The PDK used here is ASAP7 with modified .lib files: the timing, capacitance and power values were changed, while the .lef, .gds and wire RC files are unchanged. All results below are for the modified .lib, and differ from what the original PDK gives.

`config.mk`:
```
export PLATFORM = asap7
export DESIGN_NAME = apb_thr_hyst_unit
export DESIGN_NICKNAME = d
export VERILOG_FILES = /design/src/rtl/apb_thr_hyst_unit.sv
export SDC_FILE = /design/constraint.sdc
export NUM_CORES = 2
export LEC_CHECK = 0
export BUFFER_PORTS_ARGS = -buffer_cell BUFx2_ASAP7_75t_R
export CORE_MARGIN = 1
export CORE_UTILIZATION = 58
export CORNER = WC
export CTS_BUF_LIST = BUFx8_ASAP7_75t_R BUFx16f_ASAP7_75t_R
export DETAILED_ROUTE_END_ITERATION = 12
export PLACE_DENSITY = 0.8
export SYNTH_ARGS = -nofsm -noshare
export SYNTH_HDL_FRONTEND = slang
export SYNTH_SLANG_ARGS = --single-unit
export TNS_END_PERCENT = 5
export WC_NLDM_LIB_FILES = /design/modified/asap7sc7p5t_AO_RVT_SS_nldm_211120.lib /design/modified/asap7sc7p5t_INVBUF_RVT_SS_nldm_220122.lib /design/modified/asap7sc7p5t_OA_RVT_SS_nldm_211120.lib /design/modified/asap7sc7p5t_SIMPLE_RVT_SS_nldm_211120.lib /design/modified/asap7sc7p5t_SEQ_RVT_SS_nldm_220123.lib
```
`constraint.sdc`:
```
# times in ps, capacitances in fF
create_clock -name clk_i -period 668 [get_ports clk_i]
set_input_delay 100.2 -clock clk_i [delete_from_list [all_inputs] [get_ports clk_i]]
set_output_delay 100.2 -clock clk_i [all_outputs]
set_load 1 [all_outputs]
```
`src/rtl/apb_thr_hyst_unit.sv`:
```
// ---------------------------------------------------------------------------
// apb_thr_hyst_unit
//
// Per-channel threshold monitor for one AFE sample stream, configured over
// APB. Each channel compares its samples against HI/LO thresholds in a
// selectable mode. Debounce requires N consecutive triggering samples, and
// release uses hysteresis. On a fire the unit sets a sticky STATUS bit and
// emits a one-cycle pulse on a routable event line.
//
// Ports:
//   clk_i, rstn_i       clock, asynchronous active-low reset
//   apb_sel_i/en_i      APB select/enable; an access needs both high
//   apb_write_i         1 = write
//   apb_address_i       byte address; bits [1:0] ignored
//   apb_wdata_i         write data
//   apb_rdata_o         combinational read data, 0 when not reading
//   apb_ready_o         constant 1 (zero wait states)
//   apb_slverr_o        error on an unmapped access
//   afe_data_vld_i      sample valid
//   afe_data_i          channel ID field plus signed sample in [W_DATA-1:0]
//   thr_events_o        one-cycle event pulses
//   irq_o               level interrupt, |(STATUS & IRQ_EN)
// ---------------------------------------------------------------------------
module apb_thr_hyst_unit #(
    parameter int W_APB_ADDR  = 12,
    parameter int NUM_CH      = 8,
    parameter int W_DATA      = 16,
    parameter int CH_ID_LSB   = 28,
    parameter int CH_ID_WIDTH = 4,
    parameter int W_CNT       = 4,
    parameter int NUM_EVT     = 2
) (
    input  logic                  clk_i,
    input  logic                  rstn_i,
    input  logic                  apb_sel_i,
    input  logic                  apb_en_i,
    input  logic                  apb_write_i,
    output logic                  apb_ready_o,
    output logic                  apb_slverr_o,
    input  logic [W_APB_ADDR-1:0] apb_address_i,
    input  logic [31:0]           apb_wdata_i,
    output logic [31:0]           apb_rdata_o,
    input  logic                  afe_data_vld_i,
    input  logic [31:0]           afe_data_i,
    output logic [NUM_EVT-1:0]    thr_events_o,
    output logic                  irq_o
);

    // Two guard bits keep HI-HYST and LO+HYST exact, so they cannot wrap.
    localparam int WX = W_DATA + 2;

    typedef enum logic [1:0] {
        IDLE   = 2'd0,
        PEND   = 2'd1,
        ACTIVE = 2'd2
    } chState_e;

    logic                  ctrlEn_q, ctrlEn_d;
    logic [NUM_CH-1:0]     status_q, status_d;
    logic [NUM_CH-1:0]     irqEn_q, irqEn_d;
    logic [1:0]            mode_q   [NUM_CH];
    logic [1:0]            mode_d   [NUM_CH];
    logic [W_CNT-1:0]      debN_q   [NUM_CH];
    logic [W_CNT-1:0]      debN_d   [NUM_CH];
    logic [3:0]            evtIdx_q [NUM_CH];
    logic [3:0]            evtIdx_d [NUM_CH];
    logic [W_DATA-1:0]     thrHi_q  [NUM_CH];
    logic [W_DATA-1:0]     thrHi_d  [NUM_CH];
    logic [W_DATA-1:0]     thrLo_q  [NUM_CH];
    logic [W_DATA-1:0]     thrLo_d  [NUM_CH];
    logic [W_DATA-1:0]     hyst_q   [NUM_CH];
    logic [W_DATA-1:0]     hyst_d   [NUM_CH];
    chState_e              state_q  [NUM_CH];
    chState_e              state_d  [NUM_CH];
    logic [W_CNT-1:0]      cnt_q    [NUM_CH];
    logic [W_CNT-1:0]      cnt_d    [NUM_CH];
    logic [NUM_EVT-1:0]    events_q, events_d;

    logic                  access, wrAccess, rdAccess;
    logic                  lowRegion, chRegion, chValid, addrOk;
    logic                  regCtrl, regStatus, regIrqEn;
    logic [3:0]            addrCh;
    logic [1:0]            addrReg;
    logic [CH_ID_WIDTH-1:0] sampleCh;
    logic signed [WX-1:0]  sampleX;
    logic [NUM_CH-1:0]     trig, rel, fireMask, w1cMask;
    logic                  unusedBits;

    // Address decode: 0x000-0x00B are the global registers, and 0x100-0x1FF
    // is the per-channel window with 16 bytes per channel.
    assign access    = apb_sel_i & apb_en_i;
    assign wrAccess  = access & apb_write_i;
    assign rdAccess  = access & ~apb_write_i;
    assign addrCh    = apb_address_i[7:4];
    assign addrReg   = apb_address_i[3:2];
    assign lowRegion = (apb_address_i[W_APB_ADDR-1:4] == '0);
    assign chRegion  = (apb_address_i[W_APB_ADDR-1:8] == (W_APB_ADDR-8)'(1));
    assign regCtrl   = lowRegion & (addrReg == 2'd0);
    assign regStatus = lowRegion & (addrReg == 2'd1);
    assign regIrqEn  = lowRegion & (addrReg == 2'd2);
    assign chValid   = chRegion & (32'(addrCh) < NUM_CH);
    assign addrOk    = regCtrl | regStatus | regIrqEn | chValid;

    assign apb_ready_o  = 1'b1;
    assign apb_slverr_o = access & ~addrOk;
    assign irq_o        = |(status_q & irqEn_q);
    assign thr_events_o = events_q;

    assign sampleCh = afe_data_i[CH_ID_LSB +: CH_ID_WIDTH];
    assign sampleX  = {{2{afe_data_i[W_DATA-1]}}, afe_data_i[W_DATA-1:0]};

    assign unusedBits = ^{apb_wdata_i, afe_data_i, apb_address_i[1:0]};

    // Read mux. Register fields are zero-extended, and the CFG word also
    // carries the live FSM state in its top two bits.
    always_comb begin
        apb_rdata_o = '0;
        if (rdAccess && addrOk) begin
            if (regCtrl)   apb_rdata_o[0] = ctrlEn_q;
            if (regStatus) apb_rdata_o[NUM_CH-1:0] = status_q;
            if (regIrqEn)  apb_rdata_o[NUM_CH-1:0] = irqEn_q;
            for (int c = 0; c < NUM_CH; c++) begin
                if (chValid && (32'(addrCh) == c)) begin
                    case (addrReg)
                        2'd0: begin
                            apb_rdata_o[1:0]        = mode_q[c];
                            apb_rdata_o[4 +: W_CNT] = debN_q[c];
                            apb_rdata_o[15:12]      = evtIdx_q[c];
                            apb_rdata_o[31:30]      = state_q[c];
                        end
                        2'd1:    apb_rdata_o[W_DATA-1:0] = thrHi_q[c];
                        2'd2:    apb_rdata_o[W_DATA-1:0] = thrLo_q[c];
                        default: apb_rdata_o[W_DATA-1:0] = hyst_q[c];
                    endcase
                end
            end
        end
    end

    // Per-channel trigger and release conditions for the current sample.
    // HYST is unsigned, so it is zero-extended into the wide signed domain.
    always_comb begin
        logic signed [WX-1:0] hiX, loX, hystX;
        logic aboveHi, belowLo, relAbove, relBelow;
        hiX = '0; loX = '0; hystX = '0;
        aboveHi = 1'b0; belowLo = 1'b0; relAbove = 1'b0; relBelow = 1'b0;
        trig = '0;
        rel  = '0;
        for (int c = 0; c < NUM_CH; c++) begin
            hiX      = {{2{thrHi_q[c][W_DATA-1]}}, thrHi_q[c]};
            loX      = {{2{thrLo_q[c][W_DATA-1]}}, thrLo_q[c]};
            hystX    = {2'b00, hyst_q[c]};
            aboveHi  = sampleX > hiX;
            belowLo  = sampleX < loX;
            relAbove = sampleX <= (hiX - hystX);
            relBelow = sampleX >= (loX + hystX);
            case (mode_q[c])
                2'd1:    begin trig[c] = aboveHi;           rel[c] = relAbove;            end
                2'd2:    begin trig[c] = belowLo;           rel[c] = relBelow;            end
                2'd3:    begin trig[c] = aboveHi | belowLo; rel[c] = relAbove & relBelow; end
                default: begin trig[c] = 1'b0;              rel[c] = 1'b0;                end
            endcase
        end
    end

    // Next-state logic. The channel FSMs run first. APB writes are applied
    // afterwards so that a CFG write or a disable overrides the FSM move.
    // STATUS applies the W1C clear before OR-ing in fires, so a fire in the
    // same cycle as the clear keeps its bit set.
    always_comb begin
        logic [W_CNT-1:0] neff;
        logic [W_CNT:0]   cntInc;
        logic             accepted;
        neff     = '0;
        cntInc   = '0;
        accepted = 1'b0;
        ctrlEn_d = ctrlEn_q;
        irqEn_d  = irqEn_q;
        events_d = '0;
        fireMask = '0;
        w1cMask  = '0;
        for (int c = 0; c < NUM_CH; c++) begin
            mode_d[c]   = mode_q[c];
            debN_d[c]   = debN_q[c];
            evtIdx_d[c] = evtIdx_q[c];
            thrHi_d[c]  = thrHi_q[c];
            thrLo_d[c]  = thrLo_q[c];
            hyst_d[c]   = hyst_q[c];
            state_d[c]  = state_q[c];
            cnt_d[c]    = cnt_q[c];
        end

        for (int c = 0; c < NUM_CH; c++) begin
            accepted = afe_data_vld_i & ctrlEn_q & (32'(sampleCh) == c) & (mode_q[c] != 2'd0);
            neff     = (debN_q[c] == '0) ? W_CNT'(1) : debN_q[c];
            cntInc   = {1'b0, cnt_q[c]} + (W_CNT+1)'(1);
            if (accepted) begin
                case (state_q[c])
                    IDLE: begin
                        if (trig[c]) begin
                            if (neff == W_CNT'(1)) begin
                                state_d[c]  = ACTIVE;
                                fireMask[c] = 1'b1;
                            end else begin
                                state_d[c] = PEND;
                                cnt_d[c]   = W_CNT'(1);
                            end
                        end
                    end
                    PEND: begin
                        if (!trig[c]) begin
                            state_d[c] = IDLE;
                            cnt_d[c]   = '0;
                        end else if (cntInc == {1'b0, neff}) begin
                            state_d[c]  = ACTIVE;
                            cnt_d[c]    = '0;
                            fireMask[c] = 1'b1;
                        end else begin
                            cnt_d[c] = cntInc[W_CNT-1:0];
                        end
                    end
                    ACTIVE: begin
                        if (rel[c]) state_d[c] = IDLE;
                    end
                    default: begin
                        state_d[c] = IDLE;
                        cnt_d[c]   = '0;
                    end
                endcase
            end
            if (fireMask[c]) begin
                for (int e = 0; e < NUM_EVT; e++) begin
                    if (32'(evtIdx_q[c]) == e) events_d[e] = 1'b1;
                end
            end
        end

        if (wrAccess && addrOk) begin
            if (regCtrl) begin
                ctrlEn_d = apb_wdata_i[0];
                if (!apb_wdata_i[0]) begin
                    for (int c = 0; c < NUM_CH; c++) begin
                        state_d[c] = IDLE;
                        cnt_d[c]   = '0;
                    end
                end
            end
            if (regStatus) w1cMask = apb_wdata_i[NUM_CH-1:0];
            if (regIrqEn)  irqEn_d = apb_wdata_i[NUM_CH-1:0];
            for (int c = 0; c < NUM_CH; c++) begin
                if (chValid && (32'(addrCh) == c)) begin
                    case (addrReg)
                        2'd0: begin
                            mode_d[c]   = apb_wdata_i[1:0];
                            debN_d[c]   = apb_wdata_i[4 +: W_CNT];
                            evtIdx_d[c] = apb_wdata_i[15:12];
                            state_d[c]  = IDLE;
                            cnt_d[c]    = '0;
                        end
                        2'd1:    thrHi_d[c] = apb_wdata_i[W_DATA-1:0];
                        2'd2:    thrLo_d[c] = apb_wdata_i[W_DATA-1:0];
                        default: hyst_d[c]  = apb_wdata_i[W_DATA-1:0];
                    endcase
                end
            end
        end

        status_d = (status_q & ~w1cMask) | fireMask;
    end

    // State registers: everything clears asynchronously on reset.
    always_ff @(posedge clk_i or negedge rstn_i) begin
        if (!rstn_i) begin
            ctrlEn_q <= 1'b0;
            status_q <= '0;
            irqEn_q  <= '0;
            events_q <= '0;
            for (int c = 0; c < NUM_CH; c++) begin
                mode_q[c]   <= '0;
                debN_q[c]   <= '0;
                evtIdx_q[c] <= '0;
                thrHi_q[c]  <= '0;
                thrLo_q[c]  <= '0;
                hyst_q[c]   <= '0;
                state_q[c]  <= IDLE;
                cnt_q[c]    <= '0;
            end
        end else begin
            ctrlEn_q <= ctrlEn_d;
            status_q <= status_d;
            irqEn_q  <= irqEn_d;
            events_q <= events_d;
            for (int c = 0; c < NUM_CH; c++) begin
                mode_q[c]   <= mode_d[c];
                debN_q[c]   <= debN_d[c];
                evtIdx_q[c] <= evtIdx_d[c];
                thrHi_q[c]  <= thrHi_d[c];
                thrLo_q[c]  <= thrLo_d[c];
                hyst_q[c]   <= hyst_d[c];
                state_q[c]  <= state_d[c];
                cnt_q[c]    <= cnt_d[c];
            end
        end
    end

endmodule
```
`asap7_excerpts/config.mk`:
```
# Some lines of asap7/config.mk
# A value set with ?= is a default, which the design's own settings replace.
export DONT_USE_CELLS          = *x1p*_ASAP7* *xp*_ASAP7*
export DONT_USE_CELLS          += SDF* ICG*
export IO_PLACER_H             ?= M4
export IO_PLACER_V             ?= M5
export MIN_ROUTING_LAYER       ?= M2
export MIN_CLK_ROUTING_LAYER   ?= M4
export MAX_ROUTING_LAYER       ?= M7
```
`asap7_excerpts/tech.lef`:
```
# Some lines of asap7/lef/asap7_tech_1x_201209.lef
LAYER M2
  TYPE ROUTING ;
  DIRECTION HORIZONTAL ;
  WIDTH 0.018 ;
  PITCH 0.045 0.036 ;
END M2
LAYER M3
  TYPE ROUTING ;
  DIRECTION VERTICAL ;
  PITCH 0.036 ;
  WIDTH 0.018 ;
END M3
LAYER M4
  TYPE ROUTING ;
  DIRECTION HORIZONTAL ;
  PITCH 0.048 ;
  WIDTH 0.024 ;
END M4
LAYER M5
  TYPE ROUTING ;
  DIRECTION VERTICAL ;
  PITCH 0.048 ;
  WIDTH 0.024 ;
END M5
LAYER M6
  TYPE ROUTING ;
  DIRECTION HORIZONTAL ;
  PITCH 0.064 ;
  WIDTH 0.032 ;
END M6
LAYER M7
  TYPE ROUTING ;
  DIRECTION VERTICAL ;
  PITCH 0.064 ;
  WIDTH 0.032 ;
  TYPE ROUTING ;
  DIRECTION VERTICAL ;
END M7
# Some lines of asap7/lef/asap7sc7p5t_28_R_1x_220121a.lef
SITE asap7sc7p5t
  CLASS CORE ;
  SIZE 0.054 BY 0.270 ;
END asap7sc7p5t
```
`asap7_excerpts/setRC.tcl`:
```
# Some lines of asap7/setRC.tcl
# Resistance in kohm and capacitance in fF, per um of wire. Final timing uses extracted values instead.
set_layer_rc -layer M2 -resistance 4.62311E-02 -capacitance 1.84542E-01
set_layer_rc -layer M3 -resistance 3.63251E-02 -capacitance 1.53955E-01
set_layer_rc -layer M4 -resistance 2.03083E-02 -capacitance 1.89434E-01
set_layer_rc -layer M5 -resistance 1.93005E-02 -capacitance 1.71593E-01
set_layer_rc -layer M6 -resistance 1.18619E-02 -capacitance 1.76146E-01
set_layer_rc -layer M7 -resistance 1.25311E-02 -capacitance 1.47030E-01
set_wire_rc -signal -resistance 3.23151E-02 -capacitance 1.73323E-01
set_wire_rc -clock -resistance 5.13971E-02 -capacitance 1.44549E-01
```
`asap7_excerpts/modified/cells.lib`:
```
/* modified .lib: these are not the original PDK's values */
/* Excerpt of the modified library that the flow read. It holds, for a selection of cell families,
   the type with the most total area after synthesis. Some cells of the worst setup path after
   synthesis are included. Some of that path's arcs have their delay table, with only the index
   points near the path's slews and loads. Where several tables fit an arc's edges, the slowest sets
   its delay; tables that set no delay on this path are left out. The other tables are samples, cut
   to their first index points. Units and nominal conditions, the same in each file, are given once.
   Other cells, attributes and tables are omitted. */
/* /design/modified/asap7sc7p5t_AO_RVT_SS_nldm_211120.lib (modified) */
library (asap7sc7p5t_AO_RVT_SS_nldm_211120) {
  delay_model : table_lookup;
  capacitive_load_unit (1,ff);
  leakage_power_unit : "1pW";
  time_unit : "1ps";
  voltage_unit : "1V";
  input_threshold_pct_fall : 50;
  input_threshold_pct_rise : 50;
  nom_voltage : 0.63;
  output_threshold_pct_fall : 50;
  output_threshold_pct_rise : 50;
  slew_lower_threshold_pct_fall : 10;
  slew_lower_threshold_pct_rise : 10;
  slew_upper_threshold_pct_fall : 90;
  slew_upper_threshold_pct_rise : 90;
  lu_table_template (delay_template_7x7_x1) {
    variable_1 : input_net_transition;
    variable_2 : total_output_net_capacitance;
  }
  power_lut_template (power_template_7x7_x1) {
    variable_1 : input_transition_time;
    variable_2 : total_output_net_capacitance;
  }
  cell (AO21x1_ASAP7_75t_R) {
    area : 0.08748;
    leakage_power () {
      value : 3207.1;
    }
    pin (Y) {
      direction : output;
      function : "(A1 * A2) + (B)";
      internal_power () {
        related_pin : "B";
        when : "(!A1 * !A2)";
        rise_power (power_template_7x7_x1) {
          index_1 ("5, 10, 20");
          index_2 ("0.72, 1.44, 2.88");
          values ( \
            "0.0825674, 0.085276, 0.087346", \
            "0.0801757, 0.0829891, 0.0852547", \
            "0.0757783, 0.0782676, 0.0810863" \
          );
        }
      }
    }
    pin (A1) {
      direction : input;
      capacitance : 0.483636;
      rise_capacitance : 0.483636;
      fall_capacitance : 0.476636;
    }
    pin (A2) {
      direction : input;
      capacitance : 0.496557;
      rise_capacitance : 0.496333;
      fall_capacitance : 0.496557;
    }
    pin (B) {
      direction : input;
      capacitance : 0.497393;
      rise_capacitance : 0.493821;
      fall_capacitance : 0.497393;
    }
  }
  cell (AO221x1_ASAP7_75t_R) {
    area : 0.1458;
    pin (Y) {
      direction : output;
      function : "(A1 * A2) + (B1 * B2) + (C)";
      timing () {
        related_pin : "B2";
        timing_sense : positive_unate;
        timing_type : combinational;
        when : "(A1 * !A2 * B1 * !C)";
        cell_fall (delay_template_7x7_x1) {
          index_1 ("10, 20");
          index_2 ("1.44, 2.88");
          values ( \
            "32.6823, 38.7303", \
            "34.227, 40.2992" \
          );
        }
      }
    }
    pin (A1) {
      direction : input;
      capacitance : 0.410926;
      rise_capacitance : 0.40826;
      fall_capacitance : 0.410926;
    }
    pin (A2) {
      direction : input;
      capacitance : 0.380388;
      rise_capacitance : 0.379533;
      fall_capacitance : 0.380388;
    }
    pin (B1) {
      direction : input;
      capacitance : 0.454637;
      rise_capacitance : 0.454532;
      fall_capacitance : 0.454637;
    }
    pin (B2) {
      direction : input;
      capacitance : 0.423997;
      rise_capacitance : 0.423997;
      fall_capacitance : 0.420152;
    }
    pin (C) {
      direction : input;
      capacitance : 0.421021;
      rise_capacitance : 0.417083;
      fall_capacitance : 0.421021;
    }
  }
}
/* /design/modified/asap7sc7p5t_INVBUF_RVT_SS_nldm_220122.lib (modified) */
library (asap7sc7p5t_INVBUF_RVT_SS_nldm_211120) {
  lu_table_template (delay_template_7x7_x1) {
    variable_1 : input_net_transition;
    variable_2 : total_output_net_capacitance;
  }
  cell (BUFx2_ASAP7_75t_R) {
    area : 0.0729;
    leakage_power () {
      value : 3451.2;
    }
    pin (Y) {
      direction : output;
      function : "A";
      timing () {
        related_pin : "A";
        timing_sense : positive_unate;
        timing_type : combinational;
        cell_rise (delay_template_7x7_x1) {
          index_1 ("5, 10, 20, 40");
          index_2 ("1.44, 2.88, 5.76");
          values ( \
            "16.8409, 20.4963, 27.1621", \
            "18.1499, 21.8217, 28.4189", \
            "20.6289, 24.2676, 30.9395", \
            "25.3244, 28.9772, 35.6553" \
          );
        }
      }
    }
    pin (A) {
      direction : input;
      capacitance : 0.38494;
      rise_capacitance : 0.38494;
      fall_capacitance : 0.384845;
    }
  }
  cell (INVx1_ASAP7_75t_R) {
    area : 0.04374;
    leakage_power () {
      value : 1053.67;
    }
    pin (Y) {
      direction : output;
      function : "!A";
      timing () {
        related_pin : "A";
        timing_sense : negative_unate;
        timing_type : combinational;
        cell_fall (delay_template_7x7_x1) {
          index_1 ("10, 20");
          index_2 ("0.72, 1.44");
          values ( \
            "6.52503, 8.75875", \
            "8.65885, 11.2211" \
          );
        }
      }
    }
    pin (A) {
      direction : input;
      capacitance : 0.434075;
      rise_capacitance : 0.434075;
      fall_capacitance : 0.433584;
    }
  }
}
/* /design/modified/asap7sc7p5t_OA_RVT_SS_nldm_211120.lib (modified) */
library (asap7sc7p5t_OA_RVT_SS_nldm_211120) {
  lu_table_template (delay_template_7x7_x1) {
    variable_1 : input_net_transition;
    variable_2 : total_output_net_capacitance;
  }
  cell (OA211x2_ASAP7_75t_R) {
    area : 0.11664;
    leakage_power () {
      value : 4399.65;
    }
    pin (Y) {
      direction : output;
      function : "(A1 * B * C) + (A2 * B * C)";
      timing () {
        related_pin : "A2";
        timing_sense : positive_unate;
        timing_type : combinational;
        cell_rise (delay_template_7x7_x1) {
          index_1 ("5, 10, 20, 40");
          index_2 ("1.44, 2.88");
          values ( \
            "37.6572, 44.1967", \
            "39.025, 45.5683", \
            "41.9564, 48.4959", \
            "48.3013, 54.8233" \
          );
        }
      }
    }
    pin (A1) {
      direction : input;
      capacitance : 0.380115;
      rise_capacitance : 0.378045;
      fall_capacitance : 0.380115;
    }
    pin (A2) {
      direction : input;
      capacitance : 0.404379;
      rise_capacitance : 0.404379;
      fall_capacitance : 0.404001;
    }
    pin (B) {
      direction : input;
      capacitance : 0.306551;
      rise_capacitance : 0.306551;
      fall_capacitance : 0.302345;
    }
    pin (C) {
      direction : input;
      capacitance : 0.315131;
      rise_capacitance : 0.315131;
      fall_capacitance : 0.309346;
    }
  }
}
/* /design/modified/asap7sc7p5t_SIMPLE_RVT_SS_nldm_211120.lib (modified) */
library (asap7sc7p5t_SIMPLE_RVT_SS_nldm_211120) {
  lu_table_template (delay_template_7x7_x1) {
    variable_1 : input_net_transition;
    variable_2 : total_output_net_capacitance;
  }
  power_lut_template (power_template_7x7_x1) {
    variable_1 : input_transition_time;
    variable_2 : total_output_net_capacitance;
  }
  cell (AND2x2_ASAP7_75t_R) {
    area : 0.08748;
    leakage_power () {
      value : 3207.01;
    }
    pin (Y) {
      direction : output;
      function : "(A * B)";
      timing () {
        related_pin : "A";
        timing_sense : positive_unate;
        timing_type : combinational;
        cell_rise (delay_template_7x7_x1) {
          index_1 ("5, 10, 20");
          index_2 ("1.44, 2.88");
          values ( \
            "22.9486, 27.55", \
            "24.105, 28.7042", \
            "26.2295, 30.8143" \
          );
        }
      }
    }
    pin (A) {
      direction : input;
      capacitance : 0.389322;
      rise_capacitance : 0.389322;
      fall_capacitance : 0.380324;
    }
    pin (B) {
      direction : input;
      capacitance : 0.426638;
      rise_capacitance : 0.426203;
      fall_capacitance : 0.426638;
    }
  }
  cell (MAJx2_ASAP7_75t_R) {
    area : 0.13122;
    leakage_power () {
      value : 5435.11;
    }
    pin (Y) {
      direction : output;
      function : "(A * B) + (A * C) + (B * C)";
      timing () {
        related_pin : "C";
        timing_sense : positive_unate;
        timing_type : combinational;
        when : "(!A * B)";
        cell_fall (delay_template_7x7_x1) {
          index_1 ("5, 10, 20, 40");
          index_2 ("1.44, 2.88, 5.76");
          values ( \
            "31.4868, 35.6786, 42.5118", \
            "32.8007, 37.0016, 43.8337", \
            "35.096, 39.2858, 46.1306", \
            "39.2024, 43.3847, 50.2076" \
          );
        }
      }
    }
    pin (A) {
      direction : input;
      capacitance : 0.550321;
      rise_capacitance : 0.550038;
      fall_capacitance : 0.550321;
    }
    pin (B) {
      direction : input;
      capacitance : 1.03577;
      rise_capacitance : 1.02745;
      fall_capacitance : 1.03577;
    }
    pin (C) {
      direction : input;
      capacitance : 0.873795;
      rise_capacitance : 0.873795;
      fall_capacitance : 0.872105;
    }
  }
  cell (NAND2x1_ASAP7_75t_R) {
    area : 0.08748;
    leakage_power () {
      value : 1611.44;
    }
    pin (Y) {
      direction : output;
      function : "(!A) + (!B)";
      timing () {
        related_pin : "A";
        timing_sense : negative_unate;
        timing_type : combinational;
        cell_rise (delay_template_7x7_x1) {
          index_1 ("5, 10");
          index_2 ("0.72, 1.44, 2.88");
          values ( \
            "17.0587, 22.4678, 33.058", \
            "18.9325, 24.388, 35.0222" \
          );
        }
      }
    }
    pin (A) {
      direction : input;
      capacitance : 0.786164;
      rise_capacitance : 0.786164;
      fall_capacitance : 0.758557;
    }
    pin (B) {
      direction : input;
      capacitance : 0.785777;
      rise_capacitance : 0.785699;
      fall_capacitance : 0.785777;
    }
  }
  cell (NOR2x1_ASAP7_75t_R) {
    area : 0.08748;
    leakage_power () {
      value : 2326.35;
    }
    pin (Y) {
      direction : output;
      function : "(!A * !B)";
      timing () {
        related_pin : "A";
        timing_sense : negative_unate;
        timing_type : combinational;
        cell_rise (delay_template_7x7_x1) {
          index_1 ("5, 10");
          index_2 ("0.72, 1.44");
          values ( \
            "15.7575, 21.0121", \
            "17.6018, 22.8954" \
          );
        }
      }
    }
    pin (A) {
      direction : input;
      capacitance : 0.73336;
      rise_capacitance : 0.712212;
      fall_capacitance : 0.73336;
    }
    pin (B) {
      direction : input;
      capacitance : 0.74541;
      rise_capacitance : 0.74541;
      fall_capacitance : 0.744066;
    }
  }
  cell (OR2x2_ASAP7_75t_R) {
    area : 0.08748;
    leakage_power () {
      value : 2568.56;
    }
    pin (Y) {
      direction : output;
      function : "(A) + (B)";
      timing () {
        related_pin : "B";
        timing_sense : positive_unate;
        timing_type : combinational;
        cell_rise (delay_template_7x7_x1) {
          index_1 ("10, 20, 40, 80");
          index_2 ("1.44, 2.88");
          values ( \
            "17.2035, 20.539", \
            "19.4634, 22.8267", \
            "23.8389, 27.1898", \
            "30.4728, 33.9668" \
          );
        }
      }
    }
    pin (A) {
      direction : input;
      capacitance : 0.368967;
      rise_capacitance : 0.362422;
      fall_capacitance : 0.368967;
    }
    pin (B) {
      direction : input;
      capacitance : 0.37972;
      rise_capacitance : 0.37972;
      fall_capacitance : 0.378936;
    }
  }
  cell (TIEHIx1_ASAP7_75t_R) {
    area : 0.04374;
    leakage_power () {
      value : 1.46708;
    }
    pin (H) {
      direction : output;
      function : "1";
    }
  }
  cell (XNOR2x2_ASAP7_75t_R) {
    area : 0.16038;
    leakage_power () {
      value : 4657.54;
    }
    pin (Y) {
      direction : output;
      function : "(A * B) + (!A * !B)";
      internal_power () {
        related_pin : "B";
        when : "!A";
        rise_power (power_template_7x7_x1) {
          index_1 ("5, 10");
          index_2 ("1.44, 2.88, 5.76");
          values ( \
            "0.459246, 0.465798, 0.472141", \
            "0.455043, 0.461458, 0.467825" \
          );
        }
      }
    }
    pin (A) {
      direction : input;
      capacitance : 0.676643;
      rise_capacitance : 0.676033;
      fall_capacitance : 0.676643;
    }
    pin (B) {
      direction : input;
      capacitance : 0.644093;
      rise_capacitance : 0.644093;
      fall_capacitance : 0.580236;
    }
  }
  cell (XOR2x2_ASAP7_75t_R) {
    area : 0.16038;
    pin (Y) {
      direction : output;
      function : "(A * !B) + (!A * B)";
      timing () {
        related_pin : "B";
        timing_sense : positive_unate;
        timing_type : combinational;
        when : "!A";
        cell_rise (delay_template_7x7_x1) {
          index_1 ("40, 80, 160");
          index_2 ("1.44, 2.88, 5.76");
          values ( \
            "31.0985, 35.5305, 43.1752", \
            "37.2526, 41.7714, 49.5255", \
            "46.3216, 51.0965, 59.0462" \
          );
        }
      }
    }
    pin (A) {
      direction : input;
      capacitance : 0.635441;
      rise_capacitance : 0.58763;
      fall_capacitance : 0.635441;
    }
    pin (B) {
      direction : input;
      capacitance : 0.675867;
      rise_capacitance : 0.675867;
      fall_capacitance : 0.669864;
    }
  }
}
/* /design/modified/asap7sc7p5t_SEQ_RVT_SS_nldm_220123.lib (modified) */
library (asap7sc7p5t_SEQ_RVT_SS_nldm_220123) {
  lu_table_template (delay_template_7x7) {
    variable_1 : input_net_transition;
    variable_2 : total_output_net_capacitance;
  }
  power_lut_template (passive_power_template_7x1) {
    variable_1 : input_transition_time;
  }
  cell (DFFASRHQNx1_ASAP7_75t_R) {
    area : 0.37908;
    leakage_power () {
      value : 8729.57;
    }
    pin (QN) {
      direction : output;
      function : "IQN";
      timing () {
        related_pin : "CLK";
        timing_sense : non_unate;
        timing_type : rising_edge;
        cell_rise (delay_template_7x7) {
          index_1 ("5, 10");
          index_2 ("0.72, 1.44");
          values ( \
            "44.4925, 49.2897", \
            "45.5793, 50.3852" \
          );
        }
      }
    }
    pin (CLK) {
      direction : input;
      capacitance : 0.347186;
      rise_capacitance : 0.347186;
      fall_capacitance : 0.346717;
      internal_power () {
        when : "(!D * !RESETN * !SETN * !QN)";
        rise_power (passive_power_template_7x1) {
          index_1 ("5, 10");
          values ( \
            "0.258967, 0.257049" \
          );
        }
      }
    }
    pin (D) {
      direction : input;
      capacitance : 0.422249;
      rise_capacitance : 0.422249;
      fall_capacitance : 0.417354;
    }
    pin (RESETN) {
      direction : input;
      capacitance : 0.56322;
      rise_capacitance : 0.56322;
      fall_capacitance : 0.560853;
    }
    pin (SETN) {
      direction : input;
      capacitance : 0.821128;
      rise_capacitance : 0.821128;
      fall_capacitance : 0.82072;
    }
    ff (IQN,IQNN) {
      clear : "!SETN";
      clocked_on : "CLK";
      next_state : "!D";
      preset : "!RESETN";
    }
  }
}
```
# results with the modified .lib
### Word-level counts from Yosys, hierarchy flattened

Cells that the tools add are included.

| storage, ports and cells | value |
|---|---|
| register bits after elaboration | 531 |
| bits in latches | 0 |
| bits in writable memories | 0 |
| memory bits (read-only) | 0 |
| input bits | 82 |
| output and inout bits | 37 |
| logic and storage cells | 652 |
| memories | 0 |

| operators by class | value |
|---|---|
| add/sub/neg operators | 24 |
| $mul | 0 |
| divide/modulo/power cells | 0 |
| magnitude comparators | 33 |
| equality and inequality tests | 81 |
| shift-type cells | 0 |
| muxes and demuxes | 313 |
| bitwise gates (word level) | 51 |
| reductions and logical operators | 82 |

Operators by type and width:

| operator | count |
|---|---|
| 4-bit one-hot mux with 3 select lines | 32 |
| 4-bit 2-to-1 mux | 64 |
| 16-bit 2-to-1 mux | 15 |
| 2-bit 2-to-1 mux | 90 |
| 16-bit by 17-bit adder with 18-bit output | 8 |
| 16-bit by 18-bit >= comparator with 1-bit output | 8 |
| 16-bit by 18-bit <= comparator with 1-bit output | 8 |
| 2-bit one-hot mux with 3 select lines | 24 |
| 16-bit by 17-bit subtractor with 18-bit output | 8 |
| 16-bit greater-than comparator | 8 |
| 16-bit less-than comparator | 8 |
| 32-bit 2-to-1 mux | 3 |
| 3-bit AND reduction | 32 |
| 4-bit by 1-bit equality test with 1-bit output, second input constant | 19 |
| 4-bit zero test | 18 |
| 1-bit 2-to-1 mux | 57 |
| 2-bit equality test, second input constant | 25 |
| 1-bit one-hot mux with 3 select lines | 16 |
| 4-bit by 1-bit adder with 5-bit output, second input constant | 8 |
| 5-bit by 4-bit equality test with 1-bit output | 8 |
| 2-bit by 1-bit equality test with 1-bit output, second input constant | 17 |
| 1-bit AND | 33 |
| 4-bit by 3-bit equality test with 1-bit output, second input constant | 8 |
| 8-bit 2-to-1 mux | 4 |
| other kinds (15) | 63 |

### Longest topological paths before layout

| logic depth | value |
|---|---|
| depth in word-level cells | 25 |
| depth in mapped cells | 23 |
| depth with buffers taken out | 21 |

### Least setup slack after synthesis

No wires, ideal clock.

| timing | value |
|---|---|
| path kind | register to register |
| from | register hyst_q[32] in the netlist's numbering |
| to | register state_q[5] in the netlist's numbering |
| setup time | 19.9 ps |
| arrival | 731.4 ps |
| data required time | 648.1 ps |
| slack | -83.3 ps |
| stages on the path, launching flop included | 22 |
| buffers on the path | 2 |
| period minus slack after synthesis | 751.3 ps |
| cell sequence | DFFASRHQNx1 -> BUFx2 -> OR2x2 -> BUFx2 -> FAx1 -> MAJx2 -> AO221x1 -> OA211x2 -> OA211x2 -> AO221x1 -> MAJx2 -> MAJx2 -> MAJx2 -> MAJx2 -> FAx1 -> XOR2x2 -> OA211x2 -> INVx1 -> OA211x2 -> OA211x2 -> AO221x1 -> AOI21x1 |

RTL lines:

| element | line | RTL |
|---|---|---|
| start: declaration | 71 | `logic [W_DATA-1:0] hyst_q [NUM_CH];` |
| start signal: indexed assignment | 299 | `hyst_q[c] <= hyst_d[c];` |
| end signal: indexed assignment | 300 | `state_q[c] <= state_d[c];` |
| end: declaration | 73 | `chState_e state_q [NUM_CH];` |

### The excerpt's cells in the synthesized netlist

Cells by type:

| library cell | count | area (sq um) |
|---|---|---|
| DFFASRHQNx1 | 531 | 201.291 |
| AO21x1 | 760 | 66.485 |
| XNOR2x2 | 390 | 62.548 |
| BUFx2 | 681 | 49.645 |
| NAND2x1 | 492 | 43.040 |
| NOR2x1 | 403 | 35.254 |
| OA211x2 | 289 | 33.709 |
| XOR2x2 | 185 | 29.670 |
| AND2x2 | 336 | 29.393 |
| MAJx2 | 222 | 29.131 |
| INVx1 | 520 | 22.745 |
| AO221x1 | 123 | 17.933 |
| OR2x2 | 139 | 12.160 |
| TIEHIx1 | 1 | 0.044 |
| other types (32) | 1590 | 196.509 |
| total | 6662 | 829.558 |

### Worst setup path after synthesis, arc by arc

No wires, ideal clock.

| start of the path | value |
|---|---|
| path kind | register to register |
| launch clock arrival | 0.0 ps |

Arc by arc:

| library cell | arc | edges | input slew (ps) | fanout | load capacitance (fF) | arc delay (ps) |
|---|---|---|---|---|---|---|
| DFFASRHQNx1 | CLK to QN | rise to rise | 0.0 | 1 | 0.38 | 41.2 |
| BUFx2 | A to Y | rise to rise | 14.5 | 6 | 3.74 | 24.9 |
| OR2x2 | B to Y | rise to rise | 22.3 | 1 | 0.38 | 17.5 |
| BUFx2 | A to Y | rise to rise | 6.7 | 1 | 1.38 | 17.1 |
| FAx1 | CI to CON | rise to fall | 11.3 | 2 | 1.31 | 21.1 |
| MAJx2 | C to Y | fall to fall | 38.7 | 2 | 1.29 | 38.5 |
| AO221x1 | B2 to Y | fall to fall | 14.1 | 3 | 1.80 | 34.8 |
| OA211x2 | B to Y | fall to fall | 20.0 | 4 | 1.91 | 60.2 |
| OA211x2 | A1 to Y | fall to fall | 27.2 | 1 | 0.42 | 50.1 |
| AO221x1 | C to Y | fall to fall | 19.5 | 2 | 1.55 | 36.2 |
| MAJx2 | C to Y | fall to fall | 18.4 | 1 | 0.87 | 33.1 |
| MAJx2 | C to Y | fall to fall | 12.5 | 2 | 1.55 | 33.7 |
| MAJx2 | C to Y | fall to fall | 15.1 | 1 | 0.87 | 32.3 |
| MAJx2 | C to Y | fall to fall | 12.5 | 1 | 1.38 | 33.2 |
| FAx1 | CI to CON | fall to rise | 14.5 | 4 | 2.04 | 36.8 |
| XOR2x2 | B to Y | rise to rise | 68.7 | 1 | 0.40 | 32.3 |
| OA211x2 | A2 to Y | rise to rise | 10.6 | 1 | 0.43 | 34.6 |
| INVx1 | A to Y | rise to fall | 15.8 | 1 | 0.30 | 6.4 |
| OA211x2 | B to Y | fall to fall | 5.3 | 2 | 0.75 | 50.3 |
| OA211x2 | B to Y | fall to fall | 21.2 | 1 | 0.38 | 53.9 |
| AO221x1 | A2 to Y | fall to fall | 19.3 | 1 | 0.97 | 33.4 |
| AOI21x1 | A1 to Y | fall to rise | 14.6 | 1 | 0.42 | 9.8 |

| end of the path | value |
|---|---|
| arrival | 731.4 ps |
| data required time | 648.1 ps |
| slack | -83.3 ps |

# results with the modified .lib
==> metrics.md <==
| Metric | Value |
|---|---|
| Tmin final | `708 ps` |
| Fin worst setup slack | `-39.7 ps` |
| Data arrival, critical path | `approximately 780 ps` |
| DR pass1 iterations | `6` |
| PortBufs | `73` |
| Worst Skew | `10.6 ps` |
| WL M3 | `11400 um` |
| Asr flop ratio synth | `between 90% and 100%` |
| Slew HR | `about a quarter` |
| Tot Pwr | `approximately 1.5 mW` |
| Area delta synth->final | `4.42%` |
| Top_reg_cell synth | `DFFASRHQNx1` |
| Final setup fails | `2` |
| Detail Route Antenna Nets | `0` |
| Vias | `roughly 68000` |
| Cell accounting for the most synthesized area | `DFFASRHQNx1` |
| Synth Warn # | `1` |
| Dpl hpwl | `about 18000 um` |
| Htree depth | `2` |
| Worst-path fanout max | `2` |
| Crit Path Category | `flop to flop` |
| Crit end category | `flop` |
| R2r worst-path depth | `19` |
| Startpoint Class | `flop` |
| Die ar. | `1590 um2` |
| Vias in the first global route | `56461` |
| Core area | `roughly 1400 um2` |
| Non-Filler Instances | `~7300` |
| Clk buf depth | `3` |
| Accumulated negative setup slack | `-52.4 ps` |
| PostCTS Resize Cnt | `0` |
| Synth cell types | `46` |
| Final WL | `roughly 24000 um` |
| Leakage power | `between 20000 and 25000 nW` |
| Max-cap viol count | `0` |
| Failing checks | `negative setup slack` |
| Routed len/inst | `3.33 um` |
| Commonest non-fill, non-tap cell in the layout | `AO21x1` |
| PD cells | `about 1700 nW/um2` |
| RSZ-0062 raised after global routing | `yes` |
| IO Count | `119` |
| Synth top area share | `between 20% and 30%` |
| Seq/Total Area, Yosys | `between 20% and 30%` |
| Final period utilization | `106%` |
| Fin nets | `roughly 7000` |
| Root Driver | `BUFx8` |
| CTS tree | `done` |
| Syn Std Cell Area | `approximately 830 um2` |
| Synth top area cells | `DFFASRHQNx1, AO21x1, XNOR2x2, BUFx2, NAND2x1` |
| Total Routing Usage GR | `between 10% and 20%` |
| Die X-Extent | `about 40 um` |
| Remaining DRCs | `0` |
| Hold_ws | `roughly 17 ps` |
| HP Class | `input pin to asynchronous set/reset pin` |
| Post-cts hold buffer count | `0` |
| Slew Viols, Final | `0` |
| Status | `finished, violations left` |
| Share of cells above drive strength 1 | `a little under two fifths` |
| Final Hold Fails | `0` |
| 1st-iter DRT viols | `~2300` |
| Diodes inserted | `0` |
| Grt ovf | `0` |
| Synthesis-stage register bit count | `roughly 530` |
| Max Freq | `~1400 MHz` |
| FP Rows | `approximately 140` |
| Syn Area/Cell | `0.125 um2` |
| First-pass GRT wire length | `around 35000 um` |
| Maximum VDD drop | `between 0.0015 and 0.002 V` |
| Commonest cells after routing, fill and taps aside | `AO21x1, TIEHIx1, DFFASRHQNx1, INVx1, NAND2x1` |
| Post-Syn Instances | `6662` |
| Initial Utilization | `between 50 and 60%` |
| Pin count of the biggest net entering global routing | `about 100` |
| M4 routed WL | `5060 um` |
| Clock Sinks | `about 530` |
| Crit path required time | `~740 ps` |
| Vias per Instance | `between 9 and 10` |
| Worst slack at placement | `-37.4 ps` |
| Routability congestion estimate | `around 0.67` |
| Insertion delay to the later sink of the worst-skew pair | `96 ps` |
| Worst slew pin tran | `approximately 240 ps` |
| Post-Place Cells | `~7200` |
| Die Height | `around 40 um` |
| CTS clock-pin slew for the worst setup and hold paths | `~12 ps` |
| M2 wire length | `between 6000 and 7000 um` |
| CTS buffer count | `between 40 and 50` |
==> power breakdown <==
part	internal (mW)	leakage [nW]	switching (mW)	total, mW
Clock	0.261	612	0.265	0.527
Sequential	0.688	3040	0.00867	0.699
Combinational	0.0955	16500	0.158	0.270
Total	1.04	20200	0.431	1.50
==> per-layer routing <==
layer / up-vias / global-route usage [%] / share of wire (%)
M7: - / 0.0455 / 0.029
M6: 2 / 0.109 / 0.52
M5: 95 / 4.36 / 4.1
M4: 794 / 8.51 / 21
M3: 7001 / 35.1 / 47
M2: 36827 / 39.5 / 28
M1: 23213 / - / -
==> state kept, by name, summed over array words and instances, names as in the netlist <==
register / count
hyst_q: 128
debN_q: 32
status_q: 8
mode_q: 16
evtIdx_q: 32
thrHi_q: 128
thrLo_q: 128
ctrlEn_q: 1
cnt_q: 32
thr_events_o: 2
irqEn_q: 8
state_q: 16
==> synth_stat cells, drive strengths merged (119+ instances only) <==
cell	count
OA211	289
INV	520
AND3	189
XNOR2	390
AO221	123
NAND2	492
OA21	321
BUF	688
MAJ	222
OR2	139
AO21	760
DFFASRHQN	531
AND2	336
NOR2	403
OR3	119
XOR2	186
==> worst max-delay path, stage by stage, from the launching register on <==
cell and delay [ps]:
DFFASRHQNx1 48, OR2x2 21, FAx1 22, MAJx2 36, AO221x1 32, OA211x2 56
OA211x2 50, AO221x1 36, MAJx2 31, MAJx2 33, MAJx2 32, MAJx2 32
FAx1 30, XOR2x2 29, OA211x2 36, INVx1 7, OA211x2 52, OA211x2 55
AO221x1 34, AOI21x1 10
==> what timing repair did <==
action                                  CTS  global route
setup buffers                             2             3
endpoints found under the setup margin    2             6
cloned                                    0             0
pin swaps                                10             4
==> cell type report <==
class                   count  area [um2]
flip-flops and latches    531         201
inverters                 520        22.8
clock buffers              48        14.1
repair buffers            386        36.5
multi-input cells        4921         555
tie cells                 546        23.9
clock inverters            25        2.55
fillers                  7311         550
well taps                 348        10.1
==> metrics by stage <==
| step | util, % | area (um2) |
|---|---|---|
| 2_1_floorplan | - | 853 |
| 3_3_place_gp | 59.9 | 849 |
| 3_5_place_dp | 59.9 | 849 |
| 4_1_cts | 61.1 | 866 |
| 5_1_grt | 61.1 | 866 |
| 6_report | 61.1 | 866 |
==> final timing paths <==
| kind | slack [ps] | to | start |
|---|---|---|---|
| worst max register to register | -40 | state_q[5]$_DFF_PN0_ | hyst_q[32]$_DFFE_PN0P_ |
| worst min register to register | 58 | cnt_q[10]$_DFF_PN0_ | cnt_q[10]$_DFF_PN0_ |
| worst min-delay path | 17 | thrLo_q[118]$_DFFE_PN0P_ | rstn_i |
| max in group asynchronous | 457 | hyst_q[12]$_DFFE_PN0P_ | rstn_i |
| min in group clk_i | 58 | cnt_q[10]$_DFF_PN0_ | cnt_q[10]$_DFF_PN0_ |
| worst max-delay path | -40 | state_q[5]$_DFF_PN0_ | hyst_q[32]$_DFFE_PN0P_ |
==> cells by family after synthesis <==
| family | count (synthesis) | share of synthesized area (%) |
|---|---|---|
| AO/OA/AOI/OAI | 2185 | 30.6 |
| XOR/XNOR | 576 | 11.1 |
| adder cells (fa/ha/maj) | 251 | 4.23 |
| buffers and inverters | 1208 | 8.82 |
| flip-flops | 531 | 24.3 |
| other | 2 | 0.0105 |
| AND/OR/NAND/NOR | 1909 | 21.0 |
No activity file was read; power rests on OpenSTA's default activity.
